Note: the PDK is modified. The flow below ran on IHP SG13G2 with a modified .lib file, in which the cells' delays, pin capacitances and power were randomly rescaled. The results are therefore not those of the original IHP SG13G2. The other PDK files (.lef, .gds, wire RC) are unchanged.

<file path="src/rtl/bit_memory_seq_if.sv">
// Command channel for bit_memory_seq: valid/ready handshake carrying a
// read/write flag and a WIDTH-bit write word.
interface bit_memory_seq_if #(
  parameter int WIDTH = 4
);
  logic             cmd_valid;
  logic             cmd_write;
  logic [WIDTH-1:0] cmd_data;
  logic             cmd_ready;

  // Command source drives the request, sequencer answers with ready
  modport master (output cmd_valid, cmd_write, cmd_data, input cmd_ready);
  modport slave  (input cmd_valid, cmd_write, cmd_data, output cmd_ready);
endinterface

</file>
<file path="src/rtl/bit_memory_seq.sv">
// bit_memory_seq: command-driven sequencer for a WIDTH-bit serial shift
// memory. One bit moves per tick (every DIV clocks). Writes shift the
// command word in MSB first; reads shift the storage out and reassemble it
// into rd_data.
// Optional feature macro: BIT_MEMORY_SEQ_RECIRC_EN
//   defined   -> reads recirculate the outgoing bit (non-destructive read)
//   undefined -> reads shift in zeros (destructive read)
module bit_memory_seq #(
  parameter int WIDTH = 4,
  parameter int DIV   = 8
) (
  input  logic              clk,
  input  logic              rst_n,
  bit_memory_seq_if.slave   cmd,
  output logic              busy,
  output logic              tick,
  output logic              ser_out,
  output logic [WIDTH-1:0]  mem,
  output logic              rd_valid,
  output logic [WIDTH-1:0]  rd_data
);

  localparam int DW = (DIV > 1) ? $clog2(DIV) : 1;
  localparam int BW = $clog2(WIDTH);

  localparam logic [DW-1:0] DIV_LAST = DW'(DIV - 1);
  localparam logic [BW-1:0] BIT_LAST = BW'(WIDTH - 1);

  typedef enum logic [1:0] {
    IDLE  = 2'd0,
    SHIFT = 2'd1,
    DONE  = 2'd2
  } state_t;

  state_t            state_q, state_d;
  logic [DW-1:0]     div_cnt_q, div_cnt_d;
  logic [BW-1:0]     bit_cnt_q, bit_cnt_d;
  logic [WIDTH-1:0]  mem_q, mem_d;
  // Only the low WIDTH-1 capture bits ever reach rd_data; the top bit of a
  // full WIDTH-bit capture would be shifted out unused, so it is not kept.
  logic [WIDTH-2:0]  cap_q, cap_d;
  logic [WIDTH-1:0]  rd_data_q, rd_data_d;
  logic [WIDTH-1:0]  shadow_q, shadow_d;
  logic              wr_q, wr_d;

  logic              cmd_ready_w;
  logic              tick_w;
  logic              busy_w;
  logic              rd_valid_w;
  logic              accept;
  logic              last_tick;
  logic              read_bit;
  logic              in_bit;

  assign accept    = cmd.cmd_valid & cmd_ready_w;
  assign last_tick = tick_w & (bit_cnt_q == BIT_LAST);

`ifdef BIT_MEMORY_SEQ_RECIRC_EN
  // Recirculate: the bit leaving the top re-enters at the bottom
  assign read_bit = mem_q[WIDTH-1];
`else
  // Destructive read: storage fills with zeros as it is read out
  assign read_bit = 1'b0;
`endif

  // Writes take the next shadow bit (MSB first), reads take read_bit
  assign in_bit = wr_q ? shadow_q[WIDTH-1] : read_bit;

  // State register
  always_ff @(posedge clk) begin
    if (!rst_n) begin
      state_q <= IDLE;
    end else begin
      state_q <= state_d;
    end
  end

  // Next-state logic
  always_comb begin
    state_d = state_q;
    case (state_q)
      IDLE:    if (accept)    state_d = SHIFT;
      SHIFT:   if (last_tick) state_d = DONE;
      DONE:                   state_d = IDLE;
      default:                state_d = IDLE;
    endcase
  end

  // Output decode from registered state and counters (ready also gated by reset)
  always_comb begin
    cmd_ready_w = (state_q == IDLE) & rst_n;
    busy_w      = (state_q == SHIFT) | (state_q == DONE);
    tick_w      = (state_q == SHIFT) & (div_cnt_q == DIV_LAST);
    rd_valid_w  = (state_q == DONE) & ~wr_q;
  end

  // Datapath next values: command latch, tick divider, shift and capture
  always_comb begin
    div_cnt_d = div_cnt_q;
    bit_cnt_d = bit_cnt_q;
    mem_d     = mem_q;
    cap_d     = cap_q;
    rd_data_d = rd_data_q;
    shadow_d  = shadow_q;
    wr_d      = wr_q;
    if (accept) begin
      wr_d      = cmd.cmd_write;
      shadow_d  = cmd.cmd_data;
      div_cnt_d = '0;
      bit_cnt_d = '0;
    end else if (state_q == SHIFT) begin
      div_cnt_d = tick_w ? '0 : div_cnt_q + DW'(1);
      if (tick_w) begin
        mem_d     = {mem_q[WIDTH-2:0], in_bit};
        cap_d     = {cap_q[WIDTH-3:0], mem_q[WIDTH-1]};
        bit_cnt_d = bit_cnt_q + BW'(1);
        shadow_d  = shadow_q << 1;
        // The final captured bit lands directly in rd_data as DONE begins
        if (last_tick && !wr_q) begin
          rd_data_d = {cap_q, mem_q[WIDTH-1]};
        end
      end
    end
  end

  // Datapath registers; reset aborts any command in flight
  always_ff @(posedge clk) begin
    if (!rst_n) begin
      div_cnt_q <= '0;
      bit_cnt_q <= '0;
      mem_q     <= '0;
      cap_q     <= '0;
      rd_data_q <= '0;
      shadow_q  <= '0;
      wr_q      <= 1'b0;
    end else begin
      div_cnt_q <= div_cnt_d;
      bit_cnt_q <= bit_cnt_d;
      mem_q     <= mem_d;
      cap_q     <= cap_d;
      rd_data_q <= rd_data_d;
      shadow_q  <= shadow_d;
      wr_q      <= wr_d;
    end
  end

  assign cmd.cmd_ready = cmd_ready_w;
  assign busy          = busy_w;
  assign tick          = tick_w;
  assign rd_valid      = rd_valid_w;
  assign ser_out       = mem_q[WIDTH-1];
  assign mem           = mem_q;
  assign rd_data       = rd_data_q;

endmodule

</file>
<file path="src/flat_wrapper.sv">
// flat-port wrapper written by rule: the top's interface ports become plain ports
module bit_memory_seq_flat 
#(
  parameter int WIDTH = 4,
  parameter int DIV   = 8
)
  (clk, rst_n, busy, tick, ser_out, mem, rd_valid, rd_data, cmd_cmd_valid, cmd_cmd_write, cmd_cmd_data, cmd_cmd_ready);
  bit_memory_seq_if #(.WIDTH(WIDTH)) cmd_i ();
  input  logic clk;
  input  logic rst_n;
  output logic busy;
  output logic tick;
  output logic ser_out;
  output logic [WIDTH-1:0] mem;
  output logic rd_valid;
  output logic [WIDTH-1:0] rd_data;
  input wire logic [$bits(cmd_i.cmd_valid)-1:0] cmd_cmd_valid;
  input wire logic [$bits(cmd_i.cmd_write)-1:0] cmd_cmd_write;
  input wire logic [$bits(cmd_i.cmd_data)-1:0] cmd_cmd_data;
  output wire logic [$bits(cmd_i.cmd_ready)-1:0] cmd_cmd_ready;
  assign cmd_i.cmd_valid = cmd_cmd_valid;
  assign cmd_i.cmd_write = cmd_cmd_write;
  assign cmd_i.cmd_data = cmd_cmd_data;
  assign cmd_cmd_ready = cmd_i.cmd_ready;
  bit_memory_seq #(.WIDTH(WIDTH), .DIV(DIV)) u_core (.clk(clk), .rst_n(rst_n), .cmd(cmd_i), .busy(busy), .tick(tick), .ser_out(ser_out), .mem(mem), .rd_valid(rd_valid), .rd_data(rd_data));
endmodule
</file>
<file path="config.mk">
export PLATFORM = ihp-sg13g2
export DESIGN_NAME = bit_memory_seq_flat
export DESIGN_NICKNAME = d
export VERILOG_FILES = /design/src/rtl/bit_memory_seq_if.sv /design/src/rtl/bit_memory_seq.sv /design/src/flat_wrapper.sv
export SDC_FILE = /design/constraint.sdc
export NUM_CORES = 1
export LEC_CHECK = 0
export ABC_CLOCK_PERIOD_IN_PS = 1100
export BUFFER_PORTS_ARGS = -buffer_cell sg13g2_buf_2
export CAP_MARGIN = 20
export CORE_MARGIN = 22
export CORE_UTILIZATION = 49
export DETAILED_ROUTE_END_ITERATION = 8
export HOLD_SLACK_MARGIN = 0.12
export LIB_FILES = /design/modified/sg13g2_stdcell_typ_1p20V_25C.lib
export PLACE_DENSITY_LB_ADDON = 0.2
export SLEW_MARGIN = 25
export SYNTH_ARGS = -nofsm -noshare
export SYNTH_HDL_FRONTEND = slang
export SYNTH_SLANG_ARGS = --single-unit
export TNS_END_PERCENT = 5
</file>
<file path="constraint.sdc">
create_clock -name clk -period 1.1 [get_ports clk]
set_input_delay 0.055 -clock clk [delete_from_list [all_inputs] [get_ports clk]]
set_output_delay 0.055 -clock clk [all_outputs]
set_load 0.01 [all_outputs]
</file>
<file path="ihp-sg13g2_excerpts/config.mk">
# Some lines of ihp-sg13g2/config.mk
# A value set with ?= is a default, which the design's own settings replace.
export DONT_USE_CELLS += \
sg13g2_lgcp_1 \
sg13g2_sighold \
sg13g2_slgcp_1 \
sg13g2_dfrbp_2
export CORE_MARGIN ?= 17.5
export PLACE_DENSITY ?= 0.65
export MIN_ROUTING_LAYER    ?= Metal2
export MAX_ROUTING_LAYER    ?= Metal5
</file>
<file path="ihp-sg13g2_excerpts/tech.lef">
# Some lines of ihp-sg13g2/lef/sg13g2_tech.lef
LAYER Metal2
  TYPE ROUTING ;
  DIRECTION VERTICAL ;
  PITCH 0.48 ;
  WIDTH 0.20 ;
END Metal2
LAYER Metal3
  TYPE ROUTING ;
  DIRECTION HORIZONTAL ;
  PITCH 0.42 ;
  WIDTH 0.20 ;
END Metal3
LAYER Metal4
  TYPE ROUTING ;
  DIRECTION VERTICAL ;
  PITCH 0.48 ;
  WIDTH 0.20 ;
END Metal4
LAYER Metal5
  TYPE ROUTING ;
  DIRECTION HORIZONTAL ;
  PITCH 0.42 ;
  WIDTH 0.20 ;
END Metal5
# Some lines of ihp-sg13g2/lef/sg13g2_stdcell.lef
SITE CoreSite
  CLASS CORE ;
  SIZE 0.48 BY 3.78 ;
END CoreSite
</file>
<file path="ihp-sg13g2_excerpts/setRC.tcl">
# Some lines of ihp-sg13g2/setRC.tcl
# kohm/um and pF/um, for estimates until the routed wires are extracted.
set_layer_rc -layer Metal2 -resistance 2.53519E-03 -capacitance 1.69121E-04
set_layer_rc -layer Metal3 -resistance 1.54329E-03 -capacitance 1.82832E-04
set_layer_rc -layer Metal4 -resistance 6.31424E-04 -capacitance 1.66454E-04
set_layer_rc -layer Metal5 -resistance 6.84051E-04 -capacitance 8.57431E-05
set_wire_rc -signal -resistance 2.07259E-03 -capacitance 1.73072E-04
set_wire_rc -clock -resistance 2.48603E-03 -capacitance 1.44812E-04
</file>
<file path="ihp-sg13g2_excerpts/modified/cells.lib">
/* modified .lib (not the original values) */
/* Excerpt of the modified library that the flow read. Cells: for some kinds of gate, the type with
   the most instances after synthesis (run 1). Some cells of the worst setup path after synthesis
   (run 1) are included. Some of that path's arcs have their delay table, with only the index points
   near the path's slews and loads. Further tables are examples, with their first few index points
   only. Everything else is left out. */
/* /design/modified/sg13g2_stdcell_typ_1p20V_25C.lib (modified) */
library (sg13g2_stdcell_typ_1p20V_25C) {
  delay_model : table_lookup;
  capacitive_load_unit (1,pf);
  leakage_power_unit : "1pW";
  time_unit : "1ns";
  voltage_unit : "1V";
  input_threshold_pct_fall : 50;
  input_threshold_pct_rise : 50;
  nom_voltage : 1.2;
  output_threshold_pct_fall : 50;
  output_threshold_pct_rise : 50;
  slew_lower_threshold_pct_fall : 20;
  slew_lower_threshold_pct_rise : 20;
  slew_upper_threshold_pct_fall : 80;
  slew_upper_threshold_pct_rise : 80;
  power_lut_template (POWER_7x7ds1) {
    variable_1 : input_transition_time;
    variable_2 : total_output_net_capacitance;
  }
  lu_table_template (TIMING_DELAY_7x7ds1) {
    variable_1 : input_net_transition;
    variable_2 : total_output_net_capacitance;
  }
  power_lut_template (passive_POWER_7x1ds1) {
    variable_1 : input_transition_time;
  }
  cell (sg13g2_a21oi_1) {
    area : 9.072;
    cell_leakage_power : 67.5414;
    pin (Y) {
      direction : "output";
      function : "!((A1*A2)+B1)";
      internal_power () {
        related_pin : "B1";
        rise_power (POWER_7x7ds1) {
          index_1 ("0.0186, 0.0966");
          index_2 ("0.001, 0.0234, 0.039");
          values ( \
            "0.00242526, 0.00290915, 0.00286451", \
            "0.00236097, 0.00264001, 0.00269195" \
          );
        }
      }
    }
    pin (A1) {
      direction : "input";
      capacitance : 0.00331531;
      rise_capacitance : 0.00328451;
      fall_capacitance : 0.00334611;
    }
    pin (A2) {
      direction : "input";
      capacitance : 0.00335444;
      rise_capacitance : 0.0034054;
      fall_capacitance : 0.00330348;
    }
    pin (B1) {
      direction : "input";
      capacitance : 0.00316612;
      rise_capacitance : 0.00324368;
      fall_capacitance : 0.00308857;
    }
  }
  cell (sg13g2_a21oi_2) {
    area : 14.5152;
    pin (Y) {
      direction : "output";
      function : "!((A1*A2)+B1)";
      timing () {
        related_pin : "A2";
        timing_sense : negative_unate;
        timing_type : combinational;
        cell_fall (TIMING_DELAY_7x7ds1) {
          index_1 ("0.0186, 0.0966, 0.174");
          index_2 ("0.001, 0.0468");
          values ( \
            "0.0427614, 0.144821", \
            "0.0721355, 0.184078", \
            "0.0909684, 0.217959" \
          );
        }
      }
    }
    pin (A1) {
      direction : "input";
      capacitance : 0.00639434;
      rise_capacitance : 0.00633392;
      fall_capacitance : 0.00645476;
    }
    pin (A2) {
      direction : "input";
      capacitance : 0.00668831;
      rise_capacitance : 0.0067885;
      fall_capacitance : 0.00658812;
    }
    pin (B1) {
      direction : "input";
      capacitance : 0.00620412;
      rise_capacitance : 0.00635982;
      fall_capacitance : 0.00604842;
    }
  }
  cell (sg13g2_and3_1) {
    area : 12.7008;
    cell_leakage_power : 83.5973;
    pin (X) {
      direction : "output";
      function : "(A*B*C)";
      timing () {
        related_pin : "A";
        timing_sense : positive_unate;
        timing_type : combinational;
        cell_rise (TIMING_DELAY_7x7ds1) {
          index_1 ("0.0186, 0.0966");
          index_2 ("0.001, 0.0234");
          values ( \
            "0.0854054, 0.157233", \
            "0.115615, 0.187927" \
          );
        }
      }
    }
    pin (A) {
      direction : "input";
      capacitance : 0.00248501;
      rise_capacitance : 0.00247803;
      fall_capacitance : 0.00249197;
    }
    pin (B) {
      direction : "input";
      capacitance : 0.00246412;
      rise_capacitance : 0.0025054;
      fall_capacitance : 0.00242284;
    }
    pin (C) {
      direction : "input";
      capacitance : 0.00247203;
      rise_capacitance : 0.00252508;
      fall_capacitance : 0.00241898;
    }
  }
  cell (sg13g2_buf_1) {
    area : 7.2576;
    cell_leakage_power : 63.9839;
    pin (X) {
      direction : "output";
      function : "A";
    }
    pin (A) {
      direction : "input";
      capacitance : 0.0024671;
      rise_capacitance : 0.00249908;
      fall_capacitance : 0.00243511;
    }
  }
  cell (sg13g2_buf_8) {
    area : 23.5872;
    pin (X) {
      direction : "output";
      function : "A";
      timing () {
        related_pin : "A";
        timing_sense : positive_unate;
        timing_type : combinational;
        cell_rise (TIMING_DELAY_7x7ds1) {
          index_1 ("0.0186, 0.0966");
          index_2 ("0.001, 0.1872");
          values ( \
            "0.0608987, 0.140295", \
            "0.10211, 0.182788" \
          );
        }
      }
    }
    pin (A) {
      direction : "input";
      capacitance : 0.0093367;
      rise_capacitance : 0.00949265;
      fall_capacitance : 0.00918076;
    }
  }
  cell (sg13g2_dfrbpq_1) {
    area : 48.9888;
    cell_leakage_power : 250.153;
    pin (Q) {
      direction : "output";
      function : "IQ";
      timing () {
        related_pin : "CLK";
        timing_sense : non_unate;
        timing_type : rising_edge;
        cell_rise (TIMING_DELAY_7x7ds1) {
          index_1 ("0.0186, 0.0966");
          index_2 ("0.0234, 0.039");
          values ( \
            "0.245927, 0.294008", \
            "0.288269, 0.336479" \
          );
        }
      }
    }
    pin (CLK) {
      direction : "input";
      capacitance : 0.00268659;
      rise_capacitance : 0.00288027;
      fall_capacitance : 0.00246063;
      internal_power () {
        rise_power (passive_POWER_7x1ds1) {
          index_1 ("0.0186, 0.0966, 0.174");
          values ( \
            "0.0170121, 0.0164172, 0.0164578" \
          );
        }
      }
    }
    pin (D) {
      direction : "input";
      capacitance : 0.00137703;
      rise_capacitance : 0.00136724;
      fall_capacitance : 0.00138683;
    }
    pin (RESET_B) {
      direction : "input";
      capacitance : 0.00493406;
      rise_capacitance : 0.00494369;
      fall_capacitance : 0.00492603;
    }
    ff (IQ,IQN) {
      clear : "RESET_B'";
      clocked_on : "CLK";
      next_state : "D";
    }
  }
  cell (sg13g2_inv_1) {
    area : 5.4432;
    cell_leakage_power : 45.3623;
    pin (Y) {
      direction : "output";
      function : "!(A)";
    }
    pin (A) {
      direction : "input";
      capacitance : 0.00243733;
      rise_capacitance : 0.00248132;
      fall_capacitance : 0.00239335;
    }
  }
  cell (sg13g2_inv_2) {
    area : 7.2576;
    pin (Y) {
      direction : "output";
      function : "!(A)";
      timing () {
        related_pin : "A";
        timing_sense : negative_unate;
        timing_type : combinational;
        cell_rise (TIMING_DELAY_7x7ds1) {
          index_1 ("0.0966, 0.174, 0.3294");
          index_2 ("0.001, 0.0468");
          values ( \
            "0.0302971, 0.114044", \
            "0.0371939, 0.144095", \
            "0.0454269, 0.190878" \
          );
        }
      }
    }
    pin (A) {
      direction : "input";
      capacitance : 0.00482365;
      rise_capacitance : 0.00490994;
      fall_capacitance : 0.00473735;
    }
  }
  cell (sg13g2_nand2_1) {
    area : 7.2576;
    cell_leakage_power : 41.4353;
    pin (Y) {
      direction : "output";
      function : "!(A*B)";
      internal_power () {
        related_pin : "B";
        rise_power (POWER_7x7ds1) {
          index_1 ("0.0186, 0.0966");
          index_2 ("0.001, 0.0234, 0.039");
          values ( \
            "0.00205242, 0.00220766, 0.00218169", \
            "0.00189191, 0.00206443, 0.00206989" \
          );
        }
      }
    }
    pin (A) {
      direction : "input";
      capacitance : 0.00271277;
      rise_capacitance : 0.00275198;
      fall_capacitance : 0.00267357;
    }
    pin (B) {
      direction : "input";
      capacitance : 0.00279943;
      rise_capacitance : 0.00291027;
      fall_capacitance : 0.00268859;
    }
  }
  cell (sg13g2_nand4_1) {
    area : 10.8864;
    pin (Y) {
      direction : "output";
      function : "!(A*B*C*D)";
      timing () {
        related_pin : "D";
        timing_sense : negative_unate;
        timing_type : combinational;
        cell_fall (TIMING_DELAY_7x7ds1) {
          index_1 ("0.0186, 0.0966");
          index_2 ("0.001, 0.0234");
          values ( \
            "0.103695, 0.326113", \
            "0.135993, 0.362481" \
          );
        }
      }
    }
    pin (A) {
      direction : "input";
      capacitance : 0.00269877;
      rise_capacitance : 0.00272832;
      fall_capacitance : 0.00266921;
    }
    pin (B) {
      direction : "input";
      capacitance : 0.00282972;
      rise_capacitance : 0.00292056;
      fall_capacitance : 0.00273887;
    }
    pin (C) {
      direction : "input";
      capacitance : 0.00284733;
      rise_capacitance : 0.00295011;
      fall_capacitance : 0.00274454;
    }
    pin (D) {
      direction : "input";
      capacitance : 0.00281938;
      rise_capacitance : 0.00293399;
      fall_capacitance : 0.00270477;
    }
  }
  cell (sg13g2_nor2_1) {
    area : 7.2576;
    cell_leakage_power : 60.5342;
    pin (Y) {
      direction : "output";
      function : "!(A+B)";
    }
    pin (A) {
      direction : "input";
      capacitance : 0.00352719;
      rise_capacitance : 0.00349413;
      fall_capacitance : 0.00356025;
    }
    pin (B) {
      direction : "input";
      capacitance : 0.00338611;
      rise_capacitance : 0.00347161;
      fall_capacitance : 0.00330059;
    }
  }
  cell (sg13g2_nor2b_2) {
    area : 12.7008;
    pin (Y) {
      direction : "output";
      function : "!(A+!B_N)";
      timing () {
        related_pin : "B_N";
        timing_sense : positive_unate;
        timing_type : combinational;
        cell_rise (TIMING_DELAY_7x7ds1) {
          index_1 ("0.0966, 0.174");
          index_2 ("0.001, 0.0468, 0.078");
          values ( \
            "0.110755, 0.239521, 0.325099", \
            "0.134739, 0.264258, 0.349803" \
          );
        }
      }
    }
    pin (A) {
      direction : "input";
      capacitance : 0.00657911;
      rise_capacitance : 0.00676046;
      fall_capacitance : 0.00639778;
    }
    pin (B_N) {
      direction : "input";
      capacitance : 0.00310935;
      rise_capacitance : 0.00316102;
      fall_capacitance : 0.00305767;
    }
  }
  cell (sg13g2_o21ai_1) {
    area : 9.072;
    cell_leakage_power : 112.71;
    pin (Y) {
      direction : "output";
      function : "!((A1+A2)*B1)";
      timing () {
        related_pin : "A1";
        timing_sense : negative_unate;
        timing_type : combinational;
        cell_rise (TIMING_DELAY_7x7ds1) {
          index_1 ("0.0186, 0.0966, 0.174");
          index_2 ("0.001, 0.0234");
          values ( \
            "0.0955833, 0.319787", \
            "0.136348, 0.366126", \
            "0.162854, 0.405784" \
          );
        }
      }
    }
    pin (A1) {
      direction : "input";
      capacitance : 0.0032704;
      rise_capacitance : 0.00336025;
      fall_capacitance : 0.00318055;
    }
    pin (A2) {
      direction : "input";
      capacitance : 0.00324038;
      rise_capacitance : 0.00342171;
      fall_capacitance : 0.00305905;
    }
    pin (B1) {
      direction : "input";
      capacitance : 0.00311334;
      rise_capacitance : 0.00320063;
      fall_capacitance : 0.00302605;
    }
  }
  cell (sg13g2_or2_1) {
    area : 9.072;
    cell_leakage_power : 104.554;
    pin (X) {
      direction : "output";
      function : "(A+B)";
      timing () {
        related_pin : "A";
        timing_sense : positive_unate;
        timing_type : combinational;
        cell_rise (TIMING_DELAY_7x7ds1) {
          index_1 ("0.0186, 0.0966");
          index_2 ("0.001, 0.0234, 0.039");
          values ( \
            "0.0496027, 0.10766, 0.145881", \
            "0.0823068, 0.140825, 0.179092" \
          );
        }
      }
    }
    pin (A) {
      direction : "input";
      capacitance : 0.00286375;
      rise_capacitance : 0.00285279;
      fall_capacitance : 0.0028747;
    }
    pin (B) {
      direction : "input";
      capacitance : 0.00266466;
      rise_capacitance : 0.00272479;
      fall_capacitance : 0.00260451;
    }
  }
  cell (sg13g2_tiehi) {
    area : 7.2576;
    cell_leakage_power : 38.9043;
    pin (L_HI) {
      direction : "output";
      function : "1";
    }
  }
  cell (sg13g2_xnor2_1) {
    area : 14.5152;
    cell_leakage_power : 111.017;
    pin (Y) {
      direction : "output";
      function : "!(A^B)";
      timing () {
        related_pin : "A";
        timing_sense : non_unate;
        timing_type : combinational;
        cell_rise (TIMING_DELAY_7x7ds1) {
          index_1 ("0.0186, 0.0966");
          index_2 ("0.001, 0.0234, 0.039");
          values ( \
            "0.0473246, 0.162181, 0.240422", \
            "0.0712859, 0.190167, 0.268725" \
          );
        }
      }
    }
    pin (A) {
      direction : "input";
      capacitance : 0.00545314;
      rise_capacitance : 0.00548533;
      fall_capacitance : 0.00542094;
    }
    pin (B) {
      direction : "input";
      capacitance : 0.00493566;
      rise_capacitance : 0.00495632;
      fall_capacitance : 0.004915;
    }
  }
}
</file>
# results with the modified .lib
Cells and area after synthesis (run 1), for the excerpt's cell types
Instances and area
  dfrbpq_1: count 23, area of all instances 1126.7 um^2
  nand2_1: count 19, area of all instances 137.9 um^2
  a21oi_1: count 11, area of all instances 99.8 um^2
  a21oi_2: count 8, area of all instances 116.1 um^2
  nor2_1: count 8, area of all instances 58.1 um^2
  o21ai_1: count 7, area of all instances 63.5 um^2
  inv_1: count 4, area of all instances 21.8 um^2
  buf_1: count 3, area of all instances 21.8 um^2
  xnor2_1: count 2, area of all instances 29.0 um^2
  buf_8: count 1, area of all instances 23.6 um^2
  and3_1: count 1, area of all instances 12.7 um^2
  nor2b_2: count 1, area of all instances 12.7 um^2
  nand4_1: count 1, area of all instances 10.9 um^2
  or2_1: count 1, area of all instances 9.1 um^2
  inv_2: count 1, area of all instances 7.3 um^2
  tiehi: count 1, area of all instances 7.3 um^2
  types not in the excerpt (11): count 27, area of all instances 292.1 um^2
  all cells: count 119, area of all instances 2050.2 um^2

Cell delays on the worst setup path before layout (run 1)
OpenSTA, ideal clock, no wires.
Launch
  path kind: reg-to-reg
  launch clock arrival: 0.0000 ns
Arc by arc
  dfrbpq_1: timing arc CLK to Q, edges rise to rise, input transition 0.0000 ns, load 0.0248 pF, arc delay 0.2403 ns
  nor2b_2: timing arc B_N to Y, edges rise to rise, input transition 0.1209 ns, load 0.0058 pF, arc delay 0.1319 ns
  nand4_1: timing arc D to Y, edges rise to fall, input transition 0.0512 ns, load 0.0144 pF, arc delay 0.2512 ns
  inv_2: timing arc A to Y, edges fall to rise, input transition 0.2435 ns, load 0.0187 pF, arc delay 0.0889 ns
  buf_8: timing arc A to X, edges rise to rise, input transition 0.0739 ns, load 0.0588 pF, arc delay 0.1150 ns
  a21oi_2: timing arc A2 to Y, edges rise to fall, input transition 0.0484 ns, load 0.0066 pF, arc delay 0.0669 ns
  a21oi_2: timing arc A2 to Y, edges fall to rise, input transition 0.0472 ns, load 0.0014 pF, arc delay 0.0653 ns
At the end point
  data arrival time: 0.9595 ns
  data required time: 0.9627 ns
  slack: 0.0032 ns

# results with the modified .lib
==> impl_metrics.tcl, run 1 <==
set metrics [dict create \
    portBuffers 20 \
    worstSetupEndpointType "register" \
    metal3_length_um 1450 \
    setup.worst_path.class "reg2reg" \
    synth_area_sq_um 2050 \
    period_needed_ps 1110 \
    seq_power_share_pct 79.3 \
    die-area_sq_um 11800 \
    rsz0062_at_grt "true" \
    yosysTopAreaCell "dfrbpq_1" \
    nFillCells 200 \
    nets 198 \
    dr.pass1.iters 4 \
    grt_pass1_wl_um 5710 \
    synth.distinct_cells 27 \
    violations "negative setup slack" \
    core_sq_um 3890 \
    hpwl_um 2740 \
    drt_iter0_drc 82 \
    setup_viol 1 \
    io_pins 21 \
    clk_pin_slew_ps 70 \
    grt_pass1_vias 944 \
    htreeDepth 2 \
    synthTopCellsByArea "dfrbpq_1, nand2_1, a21oi_2" \
    ir_drop_mv 12.9 \
    relSlewSlack_pct 91.6 \
    drv_cap 0 \
    cts_tree "done" \
    ys_ff_latch 23 \
    vias 936 \
    hold_violations 0 \
    worstMarginPinSlew_ps 210 \
    tap_cells 0 \
    antenna_left 0 \
    wl_metal2_um 2040 \
    multi_input_area_sq_um 831 \
    crit_path_max_fanout 4 \
    cts-root-buf "buf_2" \
    yosysWarnings 1 \
    drc_errors 0 \
    clockPowerShare_pct 15.0 \
    grt_max_degree 9 \
    fmax_ghz 0.901 \
    cellPowerDensity_nw_per_um2 818 \
    finalClockSkew_ps 9.05 \
    clockBufferDepth 2 \
    rows 16 \
    cellInternalPower_mw 2.01 \
    ff_latch_area_sq_um 1130 \
    netlist_instances 119 \
    p_comb_share_pct 5.7 \
    syn_area_per_cell_sq_um 17.2 \
    clk_latency_ps 210 \
    grt_use_total_pct 4.34 \
    antenna_found_initial 0 \
    tns_ps -9.61 \
    cts_buffers 5 \
    required_ps 1190 \
    p_leak_nw 53.7 \
    routedWlPerCell_um 18.8 \
    drv_fanout 0 \
    swShare_pct 10.2 \
    post-place-ws_ps -25.6 \
    antennaDiodeCount 0 \
    postLayoutSetupSlackWorst_ps -9.61 \
    cts.sink_count 23 \
    hp-class "in2reg" \
    syn2layout_area_growth_pct 33.4 \
    routabilityCongestion 0.500 \
    hold_ws_ps 142 \
    crit_arrival_ps 1200 \
    layout-drive-gt1-share_pct 29.1 \
    via_per_inst 4.95 \
    netlist.area_leader.share_pct 55.0 \
    cp-start-kind "register" \
    ys_seq_area_share_pct 55.0 \
    slew_violations 0 \
    initial_utilization_pct 52.7 \
    die_h_um 109 \
    fin_crit_sh_pct 101 \
    wl_metal4_um 72 \
    gr-total-overflow 0 \
    wl_um 3560 \
    netSwitchingPower_mw 0.228 \
    fp.dieW_um 109 \
    outcome "finished with violations" \
]
worst max-delay path: stages (launching register included):
cell and delay, ps:
dfrbpq_2 240, nor2b_2 110, nand4_1 190, buf_2 150, buf_1 80, o21ai_1 130, a21oi_1 90
flip-flops by register name, summed over array words and instances (netlist names):
signal / flops
u_core.bit_cnt_q: 2
u_core.cap_q: 3
u_core.div_cnt_q: 3
u_core.mem: 4
u_core.rd_data: 4
u_core.shadow_q: 4
u_core.state_q: 2
u_core.wr_q: 1
cell type report:
| cell class | count | share of cell area, % |
|---|---|---|
| clock buffer | 6 | 1.99 |
| sequential | 23 | 41.3 |
| inverter | 5 | 1.06 |
| multi-input combinational | 85 | 30.4 |
| tie | 23 | 6.10 |
| timing repair buffer | 47 | 19.1 |
through the flow:
stage / cells / power (mW) / utilization, % / cell area, sq um
floorplan: 141 / 1.87 / - / 2210
finish: 189 / 2.24 / 70.3 / 2730
CTS: 184 / 2.24 / 67.6 / 2630
global route: 189 / 2.29 / 70.3 / 2730
global placement: 173 / 1.91 / 64.0 / 2490
detailed placement: 173 / 1.91 / 64.0 / 2490
placed cells by master (no fill, tap or decap), drive strengths merged:
cell type / netlist / final
o21ai: 7 / 7
and3: 1 / 1
nand3: 4 / 4
nand3b: 1 / 1
or2: 1 / 1
nand4: 1 / 1
nand2: 25 / 25
buf: 5 / 49
nor2b: 1 / 1
nand2b: 7 / 7
dlygate4sd3: 0 / 4
and2: 1 / 1
tiehi: 1 / 23
a22oi: 1 / 1
a21oi: 19 / 19
nor3: 4 / 4
nor4: 1 / 1
nor2: 8 / 8
xor2: 1 / 1
dfrbpq: 23 / 23
inv: 5 / 5
xnor2: 2 / 2
worst paths after layout:
path,from,depth (start not counted),slack [ps],endpoint
max,u_core.state_q[0]$_SDFFE_PN0P_,6,-10,u_core.bit_cnt_q[1]$_SDFFE_PP0P_
min,cmd_cmd_data[2],3,140,u_core.shadow_q[2]$_SDFFE_PN0P_
max reg2reg,u_core.state_q[0]$_SDFFE_PN0P_,6,-10,u_core.bit_cnt_q[1]$_SDFFE_PP0P_
min reg2reg,u_core.rd_data[3]$_SDFFE_PN0P_,2,350,u_core.rd_data[3]$_SDFFE_PN0P_
cell usage after synthesis (all sizes together):
library cell / n
a21oi: 19
a22oi: 1
and2: 1
and3: 1
buf: 5
dfrbpq: 23
inv: 5
nand2: 25
nand2b: 7
nand3: 4
nand3b: 1
nand4: 1
nor2: 8
nor2b: 1
nor3: 4
nor4: 1
o21ai: 7
or2: 1
tiehi: 1
xnor2: 2
xor2: 1
what timing repair did:
| item | in CTS | in global routing |
|---|---|---|
| pin swaps | 2 | 4 |
| setup buffers | 2 | 4 |
| endpoints found under the hold margin | 3 | 1 |
| hold buffers | 3 | 1 |
| setup endpoints to repair | 13 | 19 |
| gates resized for setup | 2 | 7 |
routing by layer:
layer | GRT usage, % | up-vias | share of wire, %
Metal1 | - | 530 | -
Metal2 | 12.0 | 391 | 57
Metal3 | 6.12 | 15 | 41
Metal4 | 0 | 0 | 2.0
Metal5 | 0 | - | 0
kinds of logic after synthesis:
logic type      share of synthesized area (%)
simple gates                             24.1
buf+inv                                  4.34
compound gates                           14.2
flops                                    55.0
other cells                             0.354
xor+xnor                                 2.12
power groups by stage:
| stage | clock network (mW) | logic (mW) | registers (mW) |
|---|---|---|---|
| 2_1_floorplan | 0 | 0.0604 | 1.81 |
| 3_3_place_gp | 0 | 0.105 | 1.81 |
| 3_5_place_dp | 0 | 0.108 | 1.81 |
| 4_1_cts | 0.350 | 0.118 | 1.77 |
| 5_1_grt | 0.382 | 0.144 | 1.77 |
| 6_report | 0.336 | 0.128 | 1.77 |
Note: power is estimated with default switching activity, not from simulation.
==> inputs of run 2 (changes only) <==
- ABC_AREA: not set -> 1
- CTS_CLUSTER_SIZE: not set -> 7
- GPL_TIMING_DRIVEN: not set -> 0
# results with the modified .lib
==> run 2 against run 1 <==
  * Sequential share of layout area is 2.2 points lower
  * The run now ends clean
  * Routed wire length is 12% higher
  * Combinational power up 7%
  * Fmax increased by 1.0%
==> impl_metrics.tcl, run 2 <==
set metrics [dict create \
    outcome "finished clean" \
    grt_pass1_wl_um 6390 \
    cts.sink_count 23 \
    netlist_instances 122 \
    layout-drive-gt1-share_pct 31.5 \
    slowest_delay_ps 240 \
    drt_iter0_drc 38 \
    netlist.area_leader.share_pct 55.3 \
    cellPowerDensity_nw_per_um2 780 \
    worstMarginPinSlew_ps 221 \
    p_leak_nw 51.6 \
    ys_top_cells_by_count "nor2_1, dfrbpq_1, nor3_1, inv_4, nor3_2" \
    layout_common_cells "nor2_1, buf_2, tiehi" \
    drc_errors 0 \
    cts_buffers 5 \
    cp_slowest_cell "dfrbpq_2" \
    seq_power_share_pct 78.3 \
    ir_drop_mv 4.71 \
    required_ps 1210 \
    cts_tree "done" \
    yosysTopAreaCell "dfrbpq_1" \
    htreeDepth 2 \
    gr-total-overflow 0 \
    period_needed_ps 1100 \
    syn_area_per_cell_sq_um 16.7 \
    crit_arrival_ps 1210 \
    vias 988 \
    crit_path_max_fanout 5 \
    hold_violations 0 \
    routedWlPerCell_um 20.0 \
    cts-root-buf "buf_2" \
    clk_pin_slew_ps 80 \
    layout_commonest_cell "nor2_1" \
    grt_use_total_pct 4.80 \
    drv_cap 0 \
    core_sq_um 3890 \
    setup_viol 0 \
    p_comb_share_pct 6.1 \
    die_h_um 108 \
    yosysWarnings 1 \
    synth_area_sq_um 2040 \
    grt_pass1_vias 1021 \
    rows 16 \
    hpwl_um 2780 \
    routabilityCongestion 0.503 \
    clk_latency_ps 220 \
    syn2layout_area_growth_pct 42.2 \
    synth.distinct_cells 23 \
    antenna_left 0 \
    postLayoutSetupSlackWorst_ps 1.49 \
    slew_violations 0 \
    nets 209 \
    via_per_inst 4.94 \
    swShare_pct 10.8 \
    ys.flop_type "dfrbpq_1" \
    setup.worst_path.class "reg2reg" \
    clockBufferDepth 2 \
    tns_ps 0 \
    initial_utilization_pct 52.3 \
    path_buf_inv 7 \
    fin_crit_sh_pct 99.9 \
    portBuffers 20 \
    hp-class "in2reg" \
    clockPowerShare_pct 15.6 \
    finalClockSkew_ps 6.51 \
    rsz0062_at_grt "true" \
    fmax_ghz 0.910 \
    worstSetupEndpointType "register" \
    post-place-ws_ps -335 \
    dr.pass1.iters 4 \
    drv_fanout 0 \
    path_cells "inv_4 > nand2_2 > inv_4 > nand2_2 > buf_8 > inv_8 > buf_16 > buf_16 > buf_1 > a21oi_2 > nor2b_2 > nor2_1" \
    netSwitchingPower_mw 0.244 \
    tap_cells 0 \
    antennaDiodeCount 0 \
    post-synth-top-count-cell "nor2_1" \
    fp.dieW_um 108 \
    antenna_found_initial 0 \
    cellInternalPower_mw 2.01 \
    relSlewSlack_pct 91.2 \
    grt_max_degree 9 \
    ys_seq_area_share_pct 55.3 \
    cpLargestDelayFamily "buffers and inverters" \
    die-area_sq_um 11800 \
    ys_ff_latch 23 \
    io_pins 21 \
    cp-start-kind "register" \
    synthTopCellsByArea "dfrbpq_1, nor2_1, nor3_1" \
    wl_um 3990 \
]
## run 2: worst paths after layout
path / depth (start not counted) / end / from / slack (ps)
setup / recovery: 12 / u_core.shadow_q[3]$_SDFFE_PN0P_ / u_core.state_q[1]$_SDFFE_PN0P_ / 1
hold / removal: 4 / u_core.wr_q$_SDFFE_PN0P_ / cmd_cmd_valid / 140
setup reg to reg: 12 / u_core.shadow_q[3]$_SDFFE_PN0P_ / u_core.state_q[1]$_SDFFE_PN0P_ / 1
hold reg to reg: 2 / u_core.rd_data[1]$_SDFFE_PN0P_ / u_core.rd_data[1]$_SDFFE_PN0P_ / 340
## run 2: cells by family after synthesis
| family | Yosys count | synth area share, % |
|---|---|---|
| compound gates | 5 | 2.50 |
| xor+xnor | 1 | 0.713 |
| buf+inv | 14 | 6.68 |
| flops | 23 | 55.3 |
| other cells | 1 | 0.357 |
| simple gates | 78 | 34.4 |
## run 2: layer usage
layer	track usage (%)	wire length [um]	vias to the layer above
Metal2	12.8	2310	422
Metal4	0	90	2
Metal5	0	16	-
Metal1	-	-	541
Metal3	7.13	1570	23
## run 2: worst register-to-register path: cells and delay by family, from the launching register on
family / cells / stage delay (ps)
simple gates: 4 / 260
buf+inv: 7 / 420
flops: 1 / 240
compound gates: 1 / 60
## run 2: cell type report
class	instances	area (sq um)
Inverter	10	90.7
Timing Repair Buffer	50	590
Clock buffer	6	54.4
Buffer	4	74.4
Fill cell	183	996
Tie cell	23	167
Sequential cell	23	1130
Multi-Input combinational cell	84	784
## run 2: power groups by stage
stage	sequential, mW	combinational [mW]	clock, mW
final	1.77	0.137	0.352
after global routing	1.76	0.149	0.394
after CTS	1.77	0.123	0.359
after detailed placement	1.80	0.0930	0
after global placement	1.80	0.0881	0
after floorplan	1.80	0.0611	0
## run 2: repair_timing
action,in CTS,in global routing
pin swaps,3,5
hold buffers,7,0
endpoints found under the setup margin,15,16
hold endpoints to repair,6,0
resized for setup,13,10
setup buffers,12,8
## run 2: per-stage QoR
stage	utilization [%]	power, mW	hold WS [ps]	std cells	instance area, sq um
2_1_floorplan	-	1.86	154	144	2200
3_3_place_gp	61.1	1.89	256	164	2380
3_5_place_dp	61.8	1.90	254	168	2410
4_1_cts	70.5	2.25	141	193	2740
5_1_grt	74.4	2.31	142	200	2890
6_report	74.4	2.26	137	200	2890
